File: src/rtl/rect_fill_ctrl.sv
// Rectangle fill controller: clips a requested rectangle to the screen and
// streams its pixels in raster order to a VGA adapter, one pixel per cycle.
module rect_fill_ctrl #(
  parameter int SCREEN_WIDTH  = 160,
  parameter int SCREEN_HEIGHT = 120
) (
  input  logic       clk,
  input  logic       reset,
  input  logic       start,
  input  logic       abort,
  input  logic [7:0] x0,
  input  logic [6:0] y0,
  input  logic [7:0] w,
  input  logic [6:0] h,
  input  logic [2:0] colour_in,
  output logic [7:0] x,
  output logic [6:0] y,
  output logic [2:0] colour,
  output logic       plot,
  output logic       busy,
  output logic       done
);

  typedef enum logic [1:0] {IDLE, LOAD, DRAW, DONE} state_t;

  localparam logic [8:0] X_LIM = 9'(SCREEN_WIDTH);
  localparam logic [8:0] Y_LIM = 9'(SCREEN_HEIGHT);
  localparam logic [8:0] X_MAX = 9'(SCREEN_WIDTH - 1);
  localparam logic [8:0] Y_MAX = 9'(SCREEN_HEIGHT - 1);

  state_t     state;
  logic [7:0] x0_reg;
  logic [8:0] xend;
  logic [8:0] yend;

  logic [8:0] x_sum;
  logic [8:0] y_sum;
  logic [8:0] xend_calc;
  logic [8:0] yend_calc;
  logic       empty_rect;
  logic       last_col;
  logic       last_row;

  // Bounds are widened to 9 bits so x0+w-1 cannot wrap before clipping.
  always_comb begin
    x_sum      = {1'b0, x0} + {1'b0, w} - 9'd1;
    y_sum      = {2'b00, y0} + {2'b00, h} - 9'd1;
    xend_calc  = (x_sum > X_MAX) ? X_MAX : x_sum;
    yend_calc  = (y_sum > Y_MAX) ? Y_MAX : y_sum;
    empty_rect = (w == 8'd0) || (h == 7'd0) ||
                 ({1'b0, x0} >= X_LIM) || ({2'b00, y0} >= Y_LIM);
    last_col   = ({1'b0, x} == xend);
    last_row   = ({2'b00, y} == yend);
  end

  always_ff @(posedge clk or posedge reset) begin
    if (reset) begin
      state  <= IDLE;
      x0_reg <= 8'd0;
      xend   <= 9'd0;
      yend   <= 9'd0;
      x      <= 8'd0;
      y      <= 7'd0;
      colour <= 3'd0;
      plot   <= 1'b0;
      busy   <= 1'b0;
      done   <= 1'b0;
    end else begin
      case (state)
        IDLE: begin
          plot <= 1'b0;
          done <= 1'b0;
          if (start) begin
            state <= LOAD;
            busy  <= 1'b1;
          end else begin
            busy  <= 1'b0;
          end
        end
        LOAD: begin
          colour <= colour_in;
          x0_reg <= x0;
          xend   <= xend_calc;
          yend   <= yend_calc;
          busy   <= 1'b1;
          if (empty_rect) begin
            state <= DONE;
            plot  <= 1'b0;
            done  <= 1'b1;
          end else begin
            state <= DRAW;
            x     <= x0;
            y     <= y0;
            plot  <= 1'b1;
            done  <= 1'b0;
          end
        end
        DRAW: begin
          busy <= 1'b1;
          // The pixel on screen this cycle is plotted even when abort is seen.
          if (abort || (last_col && last_row)) begin
            state <= DONE;
            plot  <= 1'b0;
            done  <= 1'b1;
          end else if (last_col) begin
            x    <= x0_reg;
            y    <= y + 7'd1;
            plot <= 1'b1;
            done <= 1'b0;
          end else begin
            x    <= x + 8'd1;
            plot <= 1'b1;
            done <= 1'b0;
          end
        end
        DONE: begin
          state <= IDLE;
          plot  <= 1'b0;
          busy  <= 1'b0;
          done  <= 1'b0;
        end
        default: begin
          state <= IDLE;
          plot  <= 1'b0;
          busy  <= 1'b0;
          done  <= 1'b0;
        end
      endcase
    end
  end

endmodule

File: config.mk
export PLATFORM = asap7
export DESIGN_NAME = rect_fill_ctrl
export DESIGN_NICKNAME = d
export VERILOG_FILES = /design/src/rtl/rect_fill_ctrl.sv
export SDC_FILE = /design/constraint.sdc
export NUM_CORES = 1
export LEC_CHECK = 0
export ABC_AREA = 0
export BUFFER_PORTS_ARGS = -buffer_cell BUFx2_ASAP7_75t_R
export CORE_MARGIN = 2
export CORE_UTILIZATION = 40
export CORNER = BC
export DETAILED_ROUTE_END_ITERATION = 10
export GPL_ROUTABILITY_DRIVEN = 1
export GPL_TIMING_DRIVEN = 0
export PLACE_DENSITY = 0.59
export SLEW_MARGIN = 0
export SYNTH_ARGS = -nofsm -noshare
export SYNTH_HDL_FRONTEND = slang
export SYNTH_SLANG_ARGS = --single-unit
File: constraint.sdc
# times in ps, capacitances in fF
create_clock -name clk -period 405 [get_ports clk]
set_clock_uncertainty 5 [all_clocks]
set_input_delay 20.25 -clock clk [delete_from_list [all_inputs] [get_ports clk]]
set_output_delay 20.25 -clock clk [all_outputs]
set_load 2 [all_outputs]
File: asap7_excerpts/config.mk
# Some lines of asap7/config.mk
# A value set with ?= is a default, which the design's own settings replace.
export DONT_USE_CELLS          = *x1p*_ASAP7* *xp*_ASAP7*
export DONT_USE_CELLS          += SDF* ICG*
export PLACE_DENSITY ?= 0.60
export MIN_ROUTING_LAYER       ?= M2
export MIN_CLK_ROUTING_LAYER   ?= M4
export MAX_ROUTING_LAYER       ?= M7
File: asap7_excerpts/tech.lef
# Some lines of asap7/lef/asap7_tech_1x_201209.lef
LAYER M2
  TYPE ROUTING ;
  DIRECTION HORIZONTAL ;
  WIDTH 0.018 ;
  PITCH 0.045 0.036 ;
END M2
LAYER M3
  TYPE ROUTING ;
  DIRECTION VERTICAL ;
  PITCH 0.036 ;
  WIDTH 0.018 ;
END M3
LAYER M4
  TYPE ROUTING ;
  DIRECTION HORIZONTAL ;
  PITCH 0.048 ;
  WIDTH 0.024 ;
END M4
LAYER M5
  TYPE ROUTING ;
  DIRECTION VERTICAL ;
  PITCH 0.048 ;
  WIDTH 0.024 ;
END M5
LAYER M6
  TYPE ROUTING ;
  DIRECTION HORIZONTAL ;
  PITCH 0.064 ;
  WIDTH 0.032 ;
END M6
LAYER M7
  TYPE ROUTING ;
  DIRECTION VERTICAL ;
  PITCH 0.064 ;
  WIDTH 0.032 ;
  TYPE ROUTING ;
  DIRECTION VERTICAL ;
END M7
# Some lines of asap7/lef/asap7sc7p5t_28_R_1x_220121a.lef
SITE asap7sc7p5t
  CLASS CORE ;
  SIZE 0.054 BY 0.270 ;
END asap7sc7p5t
File: asap7_excerpts/setRC.tcl
# Some lines of asap7/setRC.tcl
# Resistance in kohm and capacitance in fF, per um of wire. Final timing uses extracted values instead.
set_layer_rc -layer M2 -resistance 4.62311E-02 -capacitance 1.84542E-01
set_layer_rc -layer M3 -resistance 3.63251E-02 -capacitance 1.53955E-01
set_layer_rc -layer M4 -resistance 2.03083E-02 -capacitance 1.89434E-01
set_layer_rc -layer M5 -resistance 1.93005E-02 -capacitance 1.71593E-01
set_layer_rc -layer M6 -resistance 1.18619E-02 -capacitance 1.76146E-01
set_layer_rc -layer M7 -resistance 1.25311E-02 -capacitance 1.47030E-01
set_wire_rc -signal -resistance 3.23151E-02 -capacitance 1.73323E-01
set_wire_rc -clock -resistance 5.13971E-02 -capacitance 1.44549E-01
File: asap7_excerpts/cells.lib
/* Excerpt of the cell library that the flow read, with its values unchanged. It holds, for a
   selection of cell families, the type with the most instances after synthesis of run 1. Some cells
   of the worst setup path after synthesis of run 1 are included. Delay tables are given for some
   arcs of that path. All files have the units and conditions of the first. Other cells, attributes
   and tables are omitted. */
/* asap7/lib/NLDM/asap7sc7p5t_AO_RVT_FF_nldm_211120.lib.gz */
library (asap7sc7p5t_AO_RVT_FF_nldm_211120) {
  delay_model : table_lookup;
  capacitive_load_unit (1,ff);
  leakage_power_unit : "1pW";
  time_unit : "1ps";
  voltage_unit : "1V";
  input_threshold_pct_fall : 50;
  input_threshold_pct_rise : 50;
  nom_temperature : 0;
  nom_voltage : 0.77;
  output_threshold_pct_fall : 50;
  output_threshold_pct_rise : 50;
  slew_lower_threshold_pct_fall : 10;
  slew_lower_threshold_pct_rise : 10;
  slew_upper_threshold_pct_fall : 90;
  slew_upper_threshold_pct_rise : 90;
  operating_conditions (PVT_0P77V_0C) {
    process : 1;
    temperature : 0;
    voltage : 0.77;
  }
  cell (AO21x1_ASAP7_75t_R) {
    area : 0.08748;
    leakage_power () {
      value : 82.0151;
    }
    pin (Y) {
      direction : output;
      function : "(A1 * A2) + (B)";
      max_capacitance : 46.08;
    }
    pin (A1) {
      direction : input;
      capacitance : 0.620008;
    }
    pin (A2) {
      direction : input;
      capacitance : 0.634173;
    }
    pin (B) {
      direction : input;
      capacitance : 0.634463;
    }
  }
}
/* asap7/lib/NLDM/asap7sc7p5t_INVBUF_RVT_FF_nldm_220122.lib.gz */
library (asap7sc7p5t_INVBUF_RVT_FF_nldm_211120) {
  cell (INVx1_ASAP7_75t_R) {
    area : 0.04374;
    leakage_power () {
      value : 32.6162;
    }
    pin (Y) {
      direction : output;
      function : "!A";
      max_capacitance : 46.08;
    }
    pin (A) {
      direction : input;
      capacitance : 0.683716;
    }
  }
}
/* asap7/lib/NLDM/asap7sc7p5t_SIMPLE_RVT_FF_nldm_211120.lib.gz */
library (asap7sc7p5t_SIMPLE_RVT_FF_nldm_250407) {
  lu_table_template (delay_template_7x7) {
    variable_1 : input_net_transition;
    variable_2 : total_output_net_capacitance;
  }
  cell (NAND2x1_ASAP7_75t_R) {
    area : 0.08748;
    cell_leakage_power : 73.0228;
    leakage_power () {
      value : 73.0228;
    }
    pin (Y) {
      direction : output;
      function : "(!A) + (!B)";
      max_capacitance : 46.08;
    }
    pin (A) {
      direction : input;
      capacitance : 1.07898;
    }
    pin (B) {
      direction : input;
      capacitance : 1.08055;
    }
  }
  cell (OR4x1_ASAP7_75t_R) {
    area : 0.10206;
    pin (Y) {
      direction : output;
      function : "(A) + (B) + (C) + (D)";
      max_capacitance : 46.08;
      timing () {
        related_pin : "D";
        timing_sense : positive_unate;
        timing_type : combinational;
        cell_fall (delay_template_7x7) {
          index_1 ("5, 10, 20, 40, 80, 160, 320");
          index_2 ("0.72, 1.44, 2.88, 5.76, 11.52, 23.04, 46.08");
          values ( \
            "25.4774, 28.3551, 33.0621, 40.9857, 55.1036, 82.0395, 135.341", \
            "26.2724, 29.148, 33.85, 41.7729, 55.8902, 82.8226, 136.125", \
            "27.7786, 30.6621, 35.3639, 43.2724, 57.4055, 84.3501, 137.654", \
            "30.1552, 33.0999, 37.8695, 45.8455, 59.9948, 86.9274, 140.229", \
            "33.5614, 36.5843, 41.473, 49.6212, 63.9987, 91.0379, 144.367", \
            "39.403, 42.5948, 47.7187, 56.1561, 70.6351, 97.8213, 151.307", \
            "50.4451, 53.9127, 59.4377, 68.282, 83.3181, 110.779, 164.325" \
          );
        }
      }
    }
    pin (A) {
      direction : input;
      capacitance : 0.65693;
    }
    pin (B) {
      direction : input;
      capacitance : 0.613645;
    }
    pin (C) {
      direction : input;
      capacitance : 0.612334;
    }
    pin (D) {
      direction : input;
      capacitance : 0.630443;
    }
  }
  cell (XNOR2x2_ASAP7_75t_R) {
    area : 0.16038;
    cell_leakage_power : 154.365;
    leakage_power () {
      value : 154.365;
    }
    pin (Y) {
      direction : output;
      function : "(A * B) + (!A * !B)";
      max_capacitance : 92.16;
      timing () {
        related_pin : "A";
        timing_sense : non_unate;
        timing_type : combinational;
        cell_rise (delay_template_7x7) {
          index_1 ("5, 10, 20, 40, 80, 160, 320");
          index_2 ("1.44, 2.88, 5.76, 11.52, 23.04, 46.08, 92.16");
          values ( \
            "20.7353, 23.0027, 27.0735, 34.8093, 50.057, 80.4482, 141.163", \
            "21.8907, 24.1635, 28.2302, 35.9698, 51.2082, 81.6053, 142.325", \
            "23.9129, 26.1828, 30.26, 37.9975, 53.2424, 83.6396, 144.36", \
            "26.8231, 29.0927, 33.1683, 40.911, 56.1569, 86.5518, 147.274", \
            "31.0096, 33.2846, 37.3655, 45.1078, 60.3724, 90.7595, 151.457", \
            "37.1066, 39.3993, 43.4907, 51.2607, 66.5124, 96.9251, 157.647", \
            "45.9423, 48.2674, 52.3752, 60.1464, 75.4276, 105.762, 166.506" \
          );
        }
      }
    }
    pin (A) {
      direction : input;
      capacitance : 1.08224;
    }
    pin (B) {
      direction : input;
      capacitance : 1.01434;
    }
  }
}
/* asap7/lib/NLDM/asap7sc7p5t_SEQ_RVT_FF_nldm_220123.lib */
library (asap7sc7p5t_SEQ_RVT_FF_nldm_220123) {
  cell (DFFASRHQNx1_ASAP7_75t_R) {
    area : 0.37908;
    leakage_power () {
      value : 190.671;
    }
    pin (QN) {
      direction : output;
      function : "IQN";
      max_capacitance : 46.08;
    }
    pin (CLK) {
      direction : input;
      capacitance : 0.503152;
    }
    pin (D) {
      direction : input;
      capacitance : 0.623429;
    }
    pin (RESETN) {
      direction : input;
      capacitance : 0.802909;
    }
    pin (SETN) {
      direction : input;
      capacitance : 1.16446;
    }
    ff (IQN,IQNN) {
      clear : "!SETN";
      clocked_on : "CLK";
      next_state : "!D";
      preset : "!RESETN";
    }
  }
}
Word level (Yosys, flattened, before mapping). Cells that the tools add are included.

Flip-flop bits (word level): 49. Bits in latches: 0. Bits in writable memories: 0. Bits in read-only memories: 0. Input port bits: 37. Output and inout port bits: 21. Word-level logic and storage cells: 66. Memories kept: 0.

Add/subtract/negate cells: 6. Multipliers: 0. Div/mod/pow operators: 0. $lt $le $gt $ge: 4. Equality and inequality tests: 10. Shift operators: 0. Muxes and demuxes: 22. Bitwise logic cells: 0. Reduce and logical (&&, ||, !) cells: 14.

Operator list (number): 8-bit two-way mux (3); 7-bit two-way mux (3); 9-bit two-way mux (2); 8-bit case mux with 2 select lines (1); 7-bit case mux with 2 select lines (1); 2-bit inequality test, second input constant (5); 8-bit by 8-bit adder with 9-bit output (1); 7-bit by 9-bit equality test with 1-bit output (1); 8-bit by 9-bit equality test with 1-bit output (1); 9-bit by 7-bit > comparator with 1-bit output, second input constant (1); 9-bit by 8-bit > comparator with 1-bit output, second input constant (1); 1-bit case mux with 3 select lines (3); 8-bit by 1-bit subtractor with 9-bit output, second input constant (1); 9-bit by 1-bit subtractor with 9-bit output, second input constant (1); 7-bit by 7-bit adder with 8-bit output (1); 8-bit by 1-bit adder with 8-bit output, second input constant (1); 8-bit >= comparator, second input constant (1); 8-bit zero test (1); 2-bit case mux with 4 select lines (1); 7-bit by 1-bit adder with 7-bit output, second input constant (1); 7-bit >= comparator, second input constant (1); 7-bit zero test (1); 1-bit two-way mux (6); 2-bit equality test, second input constant (2); 10 further kinds (15).

Longest topological paths before layout. Gate-level depths: netlist of run 1.

Depth in word-level cells: 6. Mapped depth: 11.

Worst setup path after synthesis of run 1. No wires, ideal clock.

Path type: input to register. From: input x0[1]. To: register xend[6]. Library setup time: 5.7 ps. Data arrival time: 264.2 ps. Data required time: 394.3 ps. Setup slack: 130.0 ps. Cell stages on the path: 11. Buffers on the path: 1. Path through: XNOR2x2 OAI21x1 FAx1 AOI211x1 OA31x2 OR2x2 BUFx6f AO32x1 OR4x1 AO221x2 AO32x1.

Cells in the longest elaborated chain, start to end: 4.

RTL lines: start: declaration (RTL line 11) `input logic [7:0] x0,`; 8-bit by 8-bit adder with 9-bit output * (RTL line 46) `x_sum = {1'b0, x0} + {1'b0, w} - 9'd1;`; 9-bit by 1-bit subtractor with 9-bit output * (RTL line 46); 9-bit by 8-bit > comparator with 1-bit output (RTL line 48) `xend_calc = (x_sum > X_MAX) ? X_MAX : x_sum;`; 9-bit two-way mux * (RTL line 48); end signal: assignment (RTL line 83) `xend <= xend_calc;`; end: declaration (RTL line 33) `logic [8:0] xend;`.

Every way passes the cells marked *; elsewhere a longest branch is shown, timed or not. A chain may end at the register's enable or synchronous reset.

Final worst setup path of run 1.
From: input x0[2]. To: register xend[6].

The elaborated chain is that of the path after synthesis.

The excerpt's cells in the synthesized netlist of run 1.
Instances and area: DFFASRHQNx1 (number 46, area of all instances 17.438 sq um); XNOR2x2 (number 46, area of all instances 7.377 sq um); INVx1 (number 39, area of all instances 1.706 sq um); AO21x1 (number 38, area of all instances 3.324 sq um); NAND2x1 (number 36, area of all instances 3.149 sq um); OR4x1 (number 7, area of all instances 0.714 sq um); types not in the excerpt (31) (number 224, area of all instances 25.107 sq um); total (number 436, area of all instances 58.816 sq um).

Slew, load and delay along the worst setup path after synthesis of run 1. No wires, ideal clock.

Path type: input to register. Arrival at the input port: 20.2 ps.

Arcs: XNOR2x2 (timing arc A->Y, transitions fall->rise, input transition 0.0 ps, load 2.39 fF, arc delay 21.1 ps); OAI21x1 (timing arc B->Y, transitions rise->fall, input transition 11.7 ps, load 1.65 fF, arc delay 10.2 ps); FAx1 (timing arc CI->CON, transitions fall->rise, input transition 13.0 ps, load 4.25 fF, arc delay 34.5 ps); AOI211x1 (timing arc A2->Y, transitions rise->fall, input transition 63.2 ps, load 0.98 fF, arc delay 25.5 ps); OA31x2 (timing arc A2->Y, transitions fall->fall, input transition 29.4 ps, load 1.19 fF, arc delay 21.2 ps); OR2x2 (timing arc B->Y, transitions fall->fall, input transition 9.0 ps, load 1.33 fF, arc delay 17.2 ps); BUFx6f (timing arc A->Y, transitions fall->fall, input transition 7.7 ps, load 5.23 fF, arc delay 13.9 ps); AO32x1 (timing arc A1->Y, transitions fall->fall, input transition 7.9 ps, load 0.63 fF, arc delay 19.4 ps); OR4x1 (timing arc D->Y, transitions fall->fall, input transition 8.6 ps, load 1.55 fF, arc delay 29.3 ps); AO221x2 (timing arc B1->Y, transitions fall->fall, input transition 14.2 ps, load 3.23 fF, arc delay 29.5 ps); AO32x1 (timing arc A2->Y, transitions fall->fall, input transition 14.9 ps, load 0.62 fF, arc delay 22.2 ps).

Data arrival time: 264.2 ps. Data required time: 394.3 ps. Setup slack: 130.0 ps.

==> metrics.md, run 1 <==
| Metric | Value |
|---|---|
| Worst slack at placement | 95.6 ps |
| Core area | roughly 140 µm² |
| Routed Wire Length | 1240 µm |
| Fmax | roughly 3700 MHz |
| Highest Signal Layer | M5 |
| Setup crit end kind | register |
| Setup TNS | 0 ps |
| Global-route wire length before repair | around 2000 µm |
| Syn Area/Cell | roughly 0.13 µm² |
| Post-synthesis adder-cell area fraction | 0.0104 |
| Min-delay worst type | in2reg |
| Congestion Overflow GR | 0 |
| Cell Area, Synth | 58.8 µm² |
| FF/Latch Area | 17.4 µm² |
| Share of cells above drive strength 1 | 0.412 |
| Cts hold-fix bufs | 12 |
| Syn Inst Count | about 440 |
| Num Clock Sinks | 46 |
| Endpoints failing hold | 0 |
| Avg Vias per Cell | approximately 6.7 |
| Largest stage delay, worst path | 38 ps |
| Largest net degree at the start of global routing | 47 |
| Residual DRC | 0 |
| WP data arrival | roughly 300 ps |
| FP Rows | between 40 and 50 |
| Io pins | 58 |
| Status | finished, final reports clean |
| Root Buffer | BUFx4 |
| Async S/R FF share, synth | 1.00 |
| Yosys synthesis warning count | 1 |
| CTS tree | done |
| P&R area growth vs syn | 17.8% |
| GPL Wtd Cong | roughly 0.55 |
| Clock slew at reported path FFs | around 19 ps |
| Sequential share of the synthesized area | 0.296 |
| Power per cell area | around 17000 nW/µm² |
| First-pass DRT Iterations | 4 |
| Max-slew violation count | 0 |
| RSZ-0062 raised after global routing | false |
| Slew @ Worst Pin | between 70 and 80 ps |
| Peak VDD IR | 3.11 mV |
| Multi-input gate area | between 30 and 40 µm² |
| Slowest cell on crit path | FAx1 |
| Wire length on M2 | 539 µm |
| Wire length per cell | between 1.5 and 2 µm |
| Final min period | roughly 270 ps |
| R2r setup slk | ~150 ps |
| Nets | between 500 and 600 |
| Antenna Nets Post-Route | 0 |
| Num CTS Buffers | 5 |
| #FFs+latches synth | 46 |
| Clock latency on the worst-skew pair | around 43 ps |
| Via count | 4280 |
| Max-cap violations | 0 |
| Vias in the first global route | 3897 |
| Buf/Inv on CP | 3 |
| Starting DRT DRC Count | 118 |
| Period utilisation layout | 0.665 |
| Leakage | slightly below 40 nW |
| Critical path type | in2reg |
| H-tree depth | 2 |
| M3 wire len | slightly below 600 µm |
| Max_slew headroom | 0.778 |
| Crit-path cells | BUFx2 -> BUFx2 -> XOR2x2 -> FAx1 -> AOI211x1 -> OA31x2 -> OR2x2 -> BUFx6f -> AO32x1 -> OR4x1 -> AO221x2 -> AO32x1 |
| Fillers | 770 |
| Final worst slack | roughly 140 ps |
| Finish-stage setup viols | 0 |
| Post-synth cell types | 37 |
| Req. time, crit path | around 440 ps |
| Post-synthesis xor/xnor area fraction | 0.158 |
| Top_reg_cell synth | DFFASRHQNx1 |
| Die Y | 16.1 µm |
| Clk buf depth | 2 |
| PostCTS Resize Cnt | 0 |
| Diodes inserted | 0 |
| Post-DP HPWL | roughly 1000 µm |
| Delay-heaviest family, CP | compound AO/OA/AOI/OAI gates |
| Simple-gate share of the synthesized area | 0.212 |
| Port Buffers | 50 |
| Post-Layout Cell Count | approximately 640 |
| Initial core utilization | 0.411 |
| Crit-path max FO | 7 |
| Compound-cell area share of the yosys netlist | 0.263 |
| DIE AREA | between 200 and 300 µm² |
| Main combinational cell family by area after synthesis | compound AO/OA/AOI/OAI gates |
| Placed cell count | a little over 600 |
| Die Wd | between 15 and 20 µm |
| GR Util All Layers | 0.0573 |
| Setup crit start kind | input pin |
| Postcts setup bufs | 0 |
| M4 wire len | 77 µm |
## placed cells by master (no fill, tap or decap), types with 5 or more instances in the layout
cell type,netlist,routed
INVx1,39,39
AOI21x1,8,8
OAI21x1,11,11
AO22x1,6,6
TIEHIx1,1,46
AOI211x1,6,6
XNOR2x2,46,46
OA21x2,31,31
AO21x1,38,38
OR3x1,15,15
BUFx4,0,5
DFFASRHQNx1,46,46
OR4x1,7,7
AND4x1,6,6
OA31x2,5,5
BUFx2,13,77
OR2x2,18,18
NAND2x1,36,36
XOR2x2,11,11
AND3x1,13,13
AND2x2,11,11
NOR2x1,22,22
AOI22x1,5,5
OA211x2,10,10
## per-layer routing
layer | GRT usage | vias to the layer above
M3 | 0.109 | 165
M7 | 0 | -
M2 | 0.140 | 2396
M5 | 0.0150 | 0
M6 | 0 | 0
M1 | - | 1688
M4 | 0.0139 | 31
## cell usage after synthesis, types with 4 or more instances
master | number | area [µm²]
AOI22x1 | 5 | 0.729
OR4x1 | 7 | 0.714
AOI211x1 | 6 | 1.05
AND4x1 | 6 | 0.612
DFFASRHQNx1 | 46 | 17.4
AO21x1 | 38 | 3.32
AND3x1 | 13 | 1.14
XOR2x2 | 11 | 1.76
BUFx2 | 13 | 0.948
AO221x1 | 4 | 0.583
OA211x2 | 10 | 1.17
OR3x1 | 15 | 1.31
NAND2x1 | 36 | 3.15
OR2x2 | 18 | 1.57
AOI21x1 | 8 | 0.933
BUFx6f | 4 | 0.583
INVx1 | 39 | 1.71
OAI21x1 | 11 | 1.28
XNOR2x2 | 46 | 7.38
AND2x2 | 11 | 0.962
NOR2x1 | 22 | 1.92
OA21x2 | 31 | 3.16
AO22x1 | 6 | 0.787
OA31x2 | 5 | 1.09
AO32x1 | 4 | 0.467
OR5x1 | 4 | 0.467
## tightest hold or removal path: cells and delay by family
family / cells / cell delay, ps
compound gates: 2 / 29
buf+inv: 1 / 14
## final cells by class
| cell class | count | area share |
|---|---|---|
| tie | 46 | 0.0290 |
| timing repair buffer | 66 | 0.0749 |
| clock inverter | 1 | 0.00105 |
| tap | 88 | 0.0370 |
| buffer | 19 | 0.0246 |
| multi-input combinational | 330 | 0.546 |
| sequential | 46 | 0.252 |
| clock buffer | 6 | 0.00989 |
| inverter | 40 | 0.0257 |
## per-stage QoR
stage | hold slack (ps) | util | cell area (µm²) | power [mW]
after floorplan | 20.1 | - | 60.8 | 0.988
after global placement | 34.8 | 0.468 | 67.0 | 1.11
after detailed placement | 33.6 | 0.468 | 67.0 | 1.11
after CTS | 0.519 | 0.480 | 68.6 | 1.21
after global routing | 0.577 | 0.484 | 69.3 | 1.25
final | 1.32 | 0.484 | 69.3 | 1.20
## report_power, final
part / internal, mW / switching [mW] / leakage, nW
registers: 0.296 / 0.0790 / 5.53
logic: 0.394 / 0.335 / 32.7
clock network: 0.0422 / 0.0549 / 0.582
## worst paths after layout
kind | startpoint | endpoint | cells after the start
setup / recovery | x0[2] | xend[6] | 12
setup reg to reg | x[0] | x[6] | 9
max in group asynchronous | reset | x0_reg[3] | 6
min in group asynchronous | reset | y[1] | 4
hold reg to reg | x0_reg[7] | x0_reg[7] | 1
hold / removal | y0[1] | y[1] | 3
## cells by family after synthesis
group | count (synthesis)
and+or+nand+nor | 136
AOI/OAI and AO/OA | 133
buffers and inverters | 59
xor gates and xnor gates | 58
DFF | 46
adders and majority gates | 3
other | 1
(Power assumes the default switching activity.)
==> inputs of run 2 (changes only) <==
clock period = 280 ps   (was 405 ps; I/O delays follow)
==> metrics.md, run 2 (synthesis gave the netlist of run 1 again) <==
| Metric | Value |
|---|---|
| Starting DRT DRC Count | 97 |
| Global-route wire length before repair | 2010 µm |
| Residual DRC | 0 |
| Min-delay worst type | in2reg |
| Antenna Nets Post-Route | 0 |
| Power per cell area | 24800 nW/µm² |
| Wire length per cell | between 1.5 and 2 µm |
| Final worst slack | approximately 17 ps |
| FF/Latch Area | 17.4 µm² |
| Post-DP HPWL | roughly 1000 µm |
| GPL Wtd Cong | ~0.55 |
| Core area | 143 µm² |
| Cells on Worst Hold Path | 3 |
| WHS | a little under 2 ps |
| Hold Path Sink | x0_reg[1] |
| Leading cell types in the layout, fill and taps excluded | 88 x BUFx2, 46 x XNOR2x2, 46 x DFFASRHQNx1, 46 x TIEHIx1, 39 x INVx1 |
| Worst Hold Launch | x0[1] |
| Crit-path max FO | 7 |
| Final core occ | 0.490 |
| Worst reg2reg startpoint | x[0] |
| Nets | 605 |
| Fmax | 3800 MHz |
| Max-cap violations | 0 |
| Port Buffers | 50 |
| Setup TNS | 0 ps |
| Status | finished, final reports clean |
| Setup crit start kind | input pin |
| Fillers | roughly 800 |
| Period utilisation layout | 0.940 |
| Via count | around 4300 |
| Congestion Overflow GR | 0 |
| Req. time, crit path | approximately 310 ps |
| Vias in the first global route | 3946 |
| Slew @ Worst Pin | 71.2 ps |
| Leakage | around 39 nW |
| Tot Pwr | roughly 1.7 mW |
| P&R area growth vs syn | 19.2% |
| Final min period | around 260 ps |
| Critical path type | in2reg |
| R2R Path End | x[6] |
| First-pass DRT Iterations | 4 |
| Register-to-Register Path Depth | 9 |
| Peak VDD IR | 4.50 mV |
| Io pins | 58 |
| Postcts setup bufs | 0 |
| Setup crit end kind | register |
| H-tree depth | 2 |
| Die Y | 16.1 µm |
| Clock latency on the worst-skew pair | 43 ps |
| DIE AREA | between 200 and 300 µm² |
| Largest net degree at the start of global routing | 47 |
| Commonest non-fill, non-tap cell in the layout | BUFx2 |
| Die Wd | roughly 16 µm |
| Num CTS Buffers | 5 |
| CTS tree | done |
| RSZ-0062 raised after global routing | false |
| Clk buf depth | 2 |
| Initial core utilization | 0.411 |
| R2r setup slk | ~30 ps |
| FP Rows | 44 |
| Share of cells above drive strength 1 | 0.423 |
| GR Util All Layers | 0.0579 |
| WP data arrival | about 300 ps |
| Multi-input gate area | around 38 µm² |
| Diodes inserted | 0 |
| Max_slew headroom | 0.778 |
| Max-slew violation count | 0 |
| Worst slack at placement | -23.1 ps |
| Clock slew at reported path FFs | about 19 ps |
| Root Buffer | BUFx4 |
| Routed Wire Length | 1260 µm |
| Worst setup path startpoint | x0[2] |
| Finish-stage setup viols | 0 |
| Num Clock Sinks | 46 |
| PostCTS Resize Cnt | 0 |
| Endpoints failing hold | 0 |
| Avg Vias per Cell | about 6.6 |
==> run 2: layer usage <==
layer / track usage / wire [µm] / vias up
M7: 0 / 0 / -
M5: 0.0153 / 33 / 0
M2: 0.142 / 555 / 2427
M3: 0.110 / 599 / 162
M6: 0 / 0 / 0
M4: 0.0136 / 72 / 30
M1: - / - / 1710
==> run 2: worst max-delay path by stage <==
stage,endpoint,slack (ps),depth (start not counted)
4_1_cts,xend[6],20,12
2_1_floorplan,xend[6],11,11
5_1_grt,xend[6],13,12
6_report,xend[6],17,12
3_3_place_gp,xend[6],-23,12
3_5_place_dp,xend[6],-23,12
==> run 2: where the power goes <==
part | total, mW | internal [mW] | switching, mW
clock | 0.140 | 0.0610 | 0.0793
sequential | 0.543 | 0.429 | 0.114
combinational | 1.06 | 0.572 | 0.486
total | 1.74 | 1.06 | 0.680
==> run 2: cell type report <==
type	instances	share of cell area
Tap cell	88	0.0366
Timing Repair Buffer	77	0.0855
Inverter	40	0.0254
Buffer	19	0.0243
Tie cell	46	0.0287
Sequential cell	46	0.249
Multi-Input combinational cell	330	0.540
Clock buffer	6	0.00978
Clock inverter	1	0.00104
==> run 2: through the flow <==
stage | instances | cell area, µm²
after floorplan | 481 | 60.8
after global placement | 619 | 67.0
after detailed placement | 619 | 67.0
after CTS | 648 | 69.4
after global routing | 653 | 70.1
final | 653 | 70.1
==> run 2: timing repair <==
item / 4_1_cts / 5_1_grt
hold endpoints to repair: 19 / 24
endpoints found under the setup margin: 0 / 0
hold buffers: 22 / 3
==> run 2: worst max-delay path: stages <==
cell and delay [ps]:
BUFx2 11, BUFx2 20, XOR2x2 27, FAx1 38, AOI211x1 28, OA31x2 22
OR2x2 17, BUFx6f 14, AO32x1 20, OR4x1 31, AO221x2 31, AO32x1 23
==> inputs of run 3 (changes only) <==
GPL_TIMING_DRIVEN = not set   (was 0)
==> metrics.md, run 3 (synthesis gave the netlist of run 1 again) <==
| Metric | Value |
|---|---|
| Crit-path cells | XNOR2x2 -> AND4x1 -> NAND2x1 -> BUFx3 -> AND3x1 -> OR3x1 -> OA211x2 -> AO21x1 |
| Num CTS Buffers | 5 |
| M3 wire len | between 500 and 600 µm |
| Num Clock Sinks | 46 |
| Global-route wire length before repair | approximately 2000 µm |
| H-tree depth | 2 |
| Congestion Overflow GR | 0 |
| Nets | ~610 |
| Leading cell types in the layout, fill and taps excluded | 77 x BUFx2, 46 x XNOR2x2, 46 x DFFASRHQNx1, 46 x TIEHIx1, 39 x INVx1 |
| WP data arrival | ~280 ps |
| Final worst slack | ~36 ps |
| Delay-heaviest family, CP | simple AND/OR/NAND/NOR gates |
| Fmax | 4110 MHz |
| Buf/Inv on CP | 1 |
| Wire length on M2 | around 550 µm |
| CTS tree | done |
| Setup crit end kind | register |
| Max-cap violations | 0 |
| Initial core utilization | 0.411 |
| Largest net degree at the start of global routing | 47 |
| Setup TNS | 0 ps |
| Finish-stage setup viols | 0 |
| Leakage | approximately 40 nW |
| Post-DP HPWL | just over 1000 µm |
| Core area | between 100 and 150 µm² |
| Worst reg2reg startpoint | x[6] |
| Antenna Nets Post-Route | 0 |
| Max-slew violation count | 0 |
| Residual DRC | 0 |
| Vias in the first global route | 4071 |
| Via count | approximately 4300 |
| Endpoints failing hold | 0 |
| Wire length per cell | roughly 2 µm |
| R2R Path End | x[2] |
| Hold Path Sink | x0_reg[3] |
| Critical path type | reg2reg |
| Worst slack at placement | -4.54 ps |
| Final min period | roughly 240 ps |
| GPL Wtd Cong | approximately 0.53 |
| Clock slew at reported path FFs | 20 ps |
| FP Rows | 44 |
| Routed Wire Length | between 1000 and 1500 µm |
| Io pins | 58 |
| GR Util All Layers | 0.0591 |
| Starting DRT DRC Count | a little over 100 |
| Req. time, crit path | approximately 320 ps |
| Root Buffer | BUFx4 |
| Clk buf depth | 2 |
| Power per cell area | ~25000 nW/µm² |
| Crit-path max FO | 10 |
| Worst Hold Launch | x0[3] |
| Setup crit start kind | register |
| Commonest non-fill, non-tap cell in the layout | BUFx2 |
| Period utilisation layout | 0.870 |
| Share of cells above drive strength 1 | 0.424 |
| P&R area growth vs syn | 19.0% |
| Die Y | 16.1 µm |
| First-pass DRT Iterations | 2 |
| PostCTS Resize Cnt | 0 |
| Status | finished, final reports clean |
| Slowest cell on crit path | DFFASRHQNx1 |
| Cells on Worst Hold Path | 3 |
| Diodes inserted | 0 |
| RSZ-0062 raised after global routing | false |
| Largest stage delay, worst path | around 57 ps |
| Min-delay worst type | in2reg |
| Port Buffers | 57 |
| Register-to-Register Path Depth | 8 |
| Max_slew headroom | 0.635 |
| Peak VDD IR | ~5.9 mV |
| Die Wd | 16.1 µm |
| R2r setup slk | ~36 ps |
| DIE AREA | about 260 µm² |
| Clock latency on the worst-skew pair | between 40 and 50 ps |
| Avg Vias per Cell | ~6.6 |
| M4 wire len | ~97 µm |
| Slew @ Worst Pin | ~120 ps |
[run 3: cell count changes in the layout (fill, tap and decap cells not counted), sizes merged]
cell  before  now
BUF      102  104
INV       41   40
[run 3: what timing repair did]
| action | in CTS | in global routing |
|---|---|---|
| hold buffers | 20 | 0 |
| setup buffers | 0 | 0 |
| endpoints found under the hold margin | 47 | 0 |
| setup endpoints to repair | 0 | 0 |
[run 3: final cells by class]
class / count / area, µm²
clock buffers: 8 / 1.04
fillers: 795 / 73.0
inverters: 40 / 1.78
multi-input cells: 330 / 37.8
flip-flops and latches: 46 / 17.4
well taps: 88 / 2.57
tie cells: 46 / 2.01
repair buffers: 96 / 7.33
[run 3: worst max-delay path by stage]
stage | startpoint | to | cells after the start
global placement | x0[1] | xend[6] | 12
floorplan | x0[1] | xend[6] | 11
global route | x[3] | x[2] | 8
finish | x[6] | x[2] | 8
CTS | x[6] | x[2] | 8
detailed placement | x0[1] | xend[6] | 11
[run 3: routing by layer]
layer	global-route usage	share of wire	vias up
M7	0	0	-
M4	0.0171	0.076	30
M1	-	-	1711
M2	0.137	0.43	2398
M5	0.0171	0.029	0
M3	0.115	0.46	186
M6	0	0	0
[run 3: worst reg2reg max path, stage by stage, from the launching register on]
cell and delay (ps):
DFFASRHQNx1 57, XNOR2x2 26, AND4x1 33, NAND2x1 18, BUFx3 26, AND3x1 15, OR3x1 19, OA211x2 26
AO21x1 16
[run 3: metrics by stage]
step / area, µm² / std cells / hold WS (ps) / total power [mW] / util
2_1_floorplan: 60.8 / 481 / 13.9 / 1.43 / -
3_3_place_gp: 67.5 / 626 / 32.7 / 1.61 / 0.472
3_5_place_dp: 67.5 / 626 / 33.4 / 1.62 / 0.472
4_1_cts: 70.0 / 654 / 0.772 / 1.79 / 0.489
5_1_grt: 70.0 / 654 / 0.940 / 1.85 / 0.489
6_report: 70.0 / 654 / 1.64 / 1.78 / 0.489
[run 3: power by group]
| group | internal (mW) | switching, mW |
|---|---|---|
| clock | 0.0909 | 0.0787 |
| combinational | 0.583 | 0.493 |
| sequential | 0.429 | 0.107 |
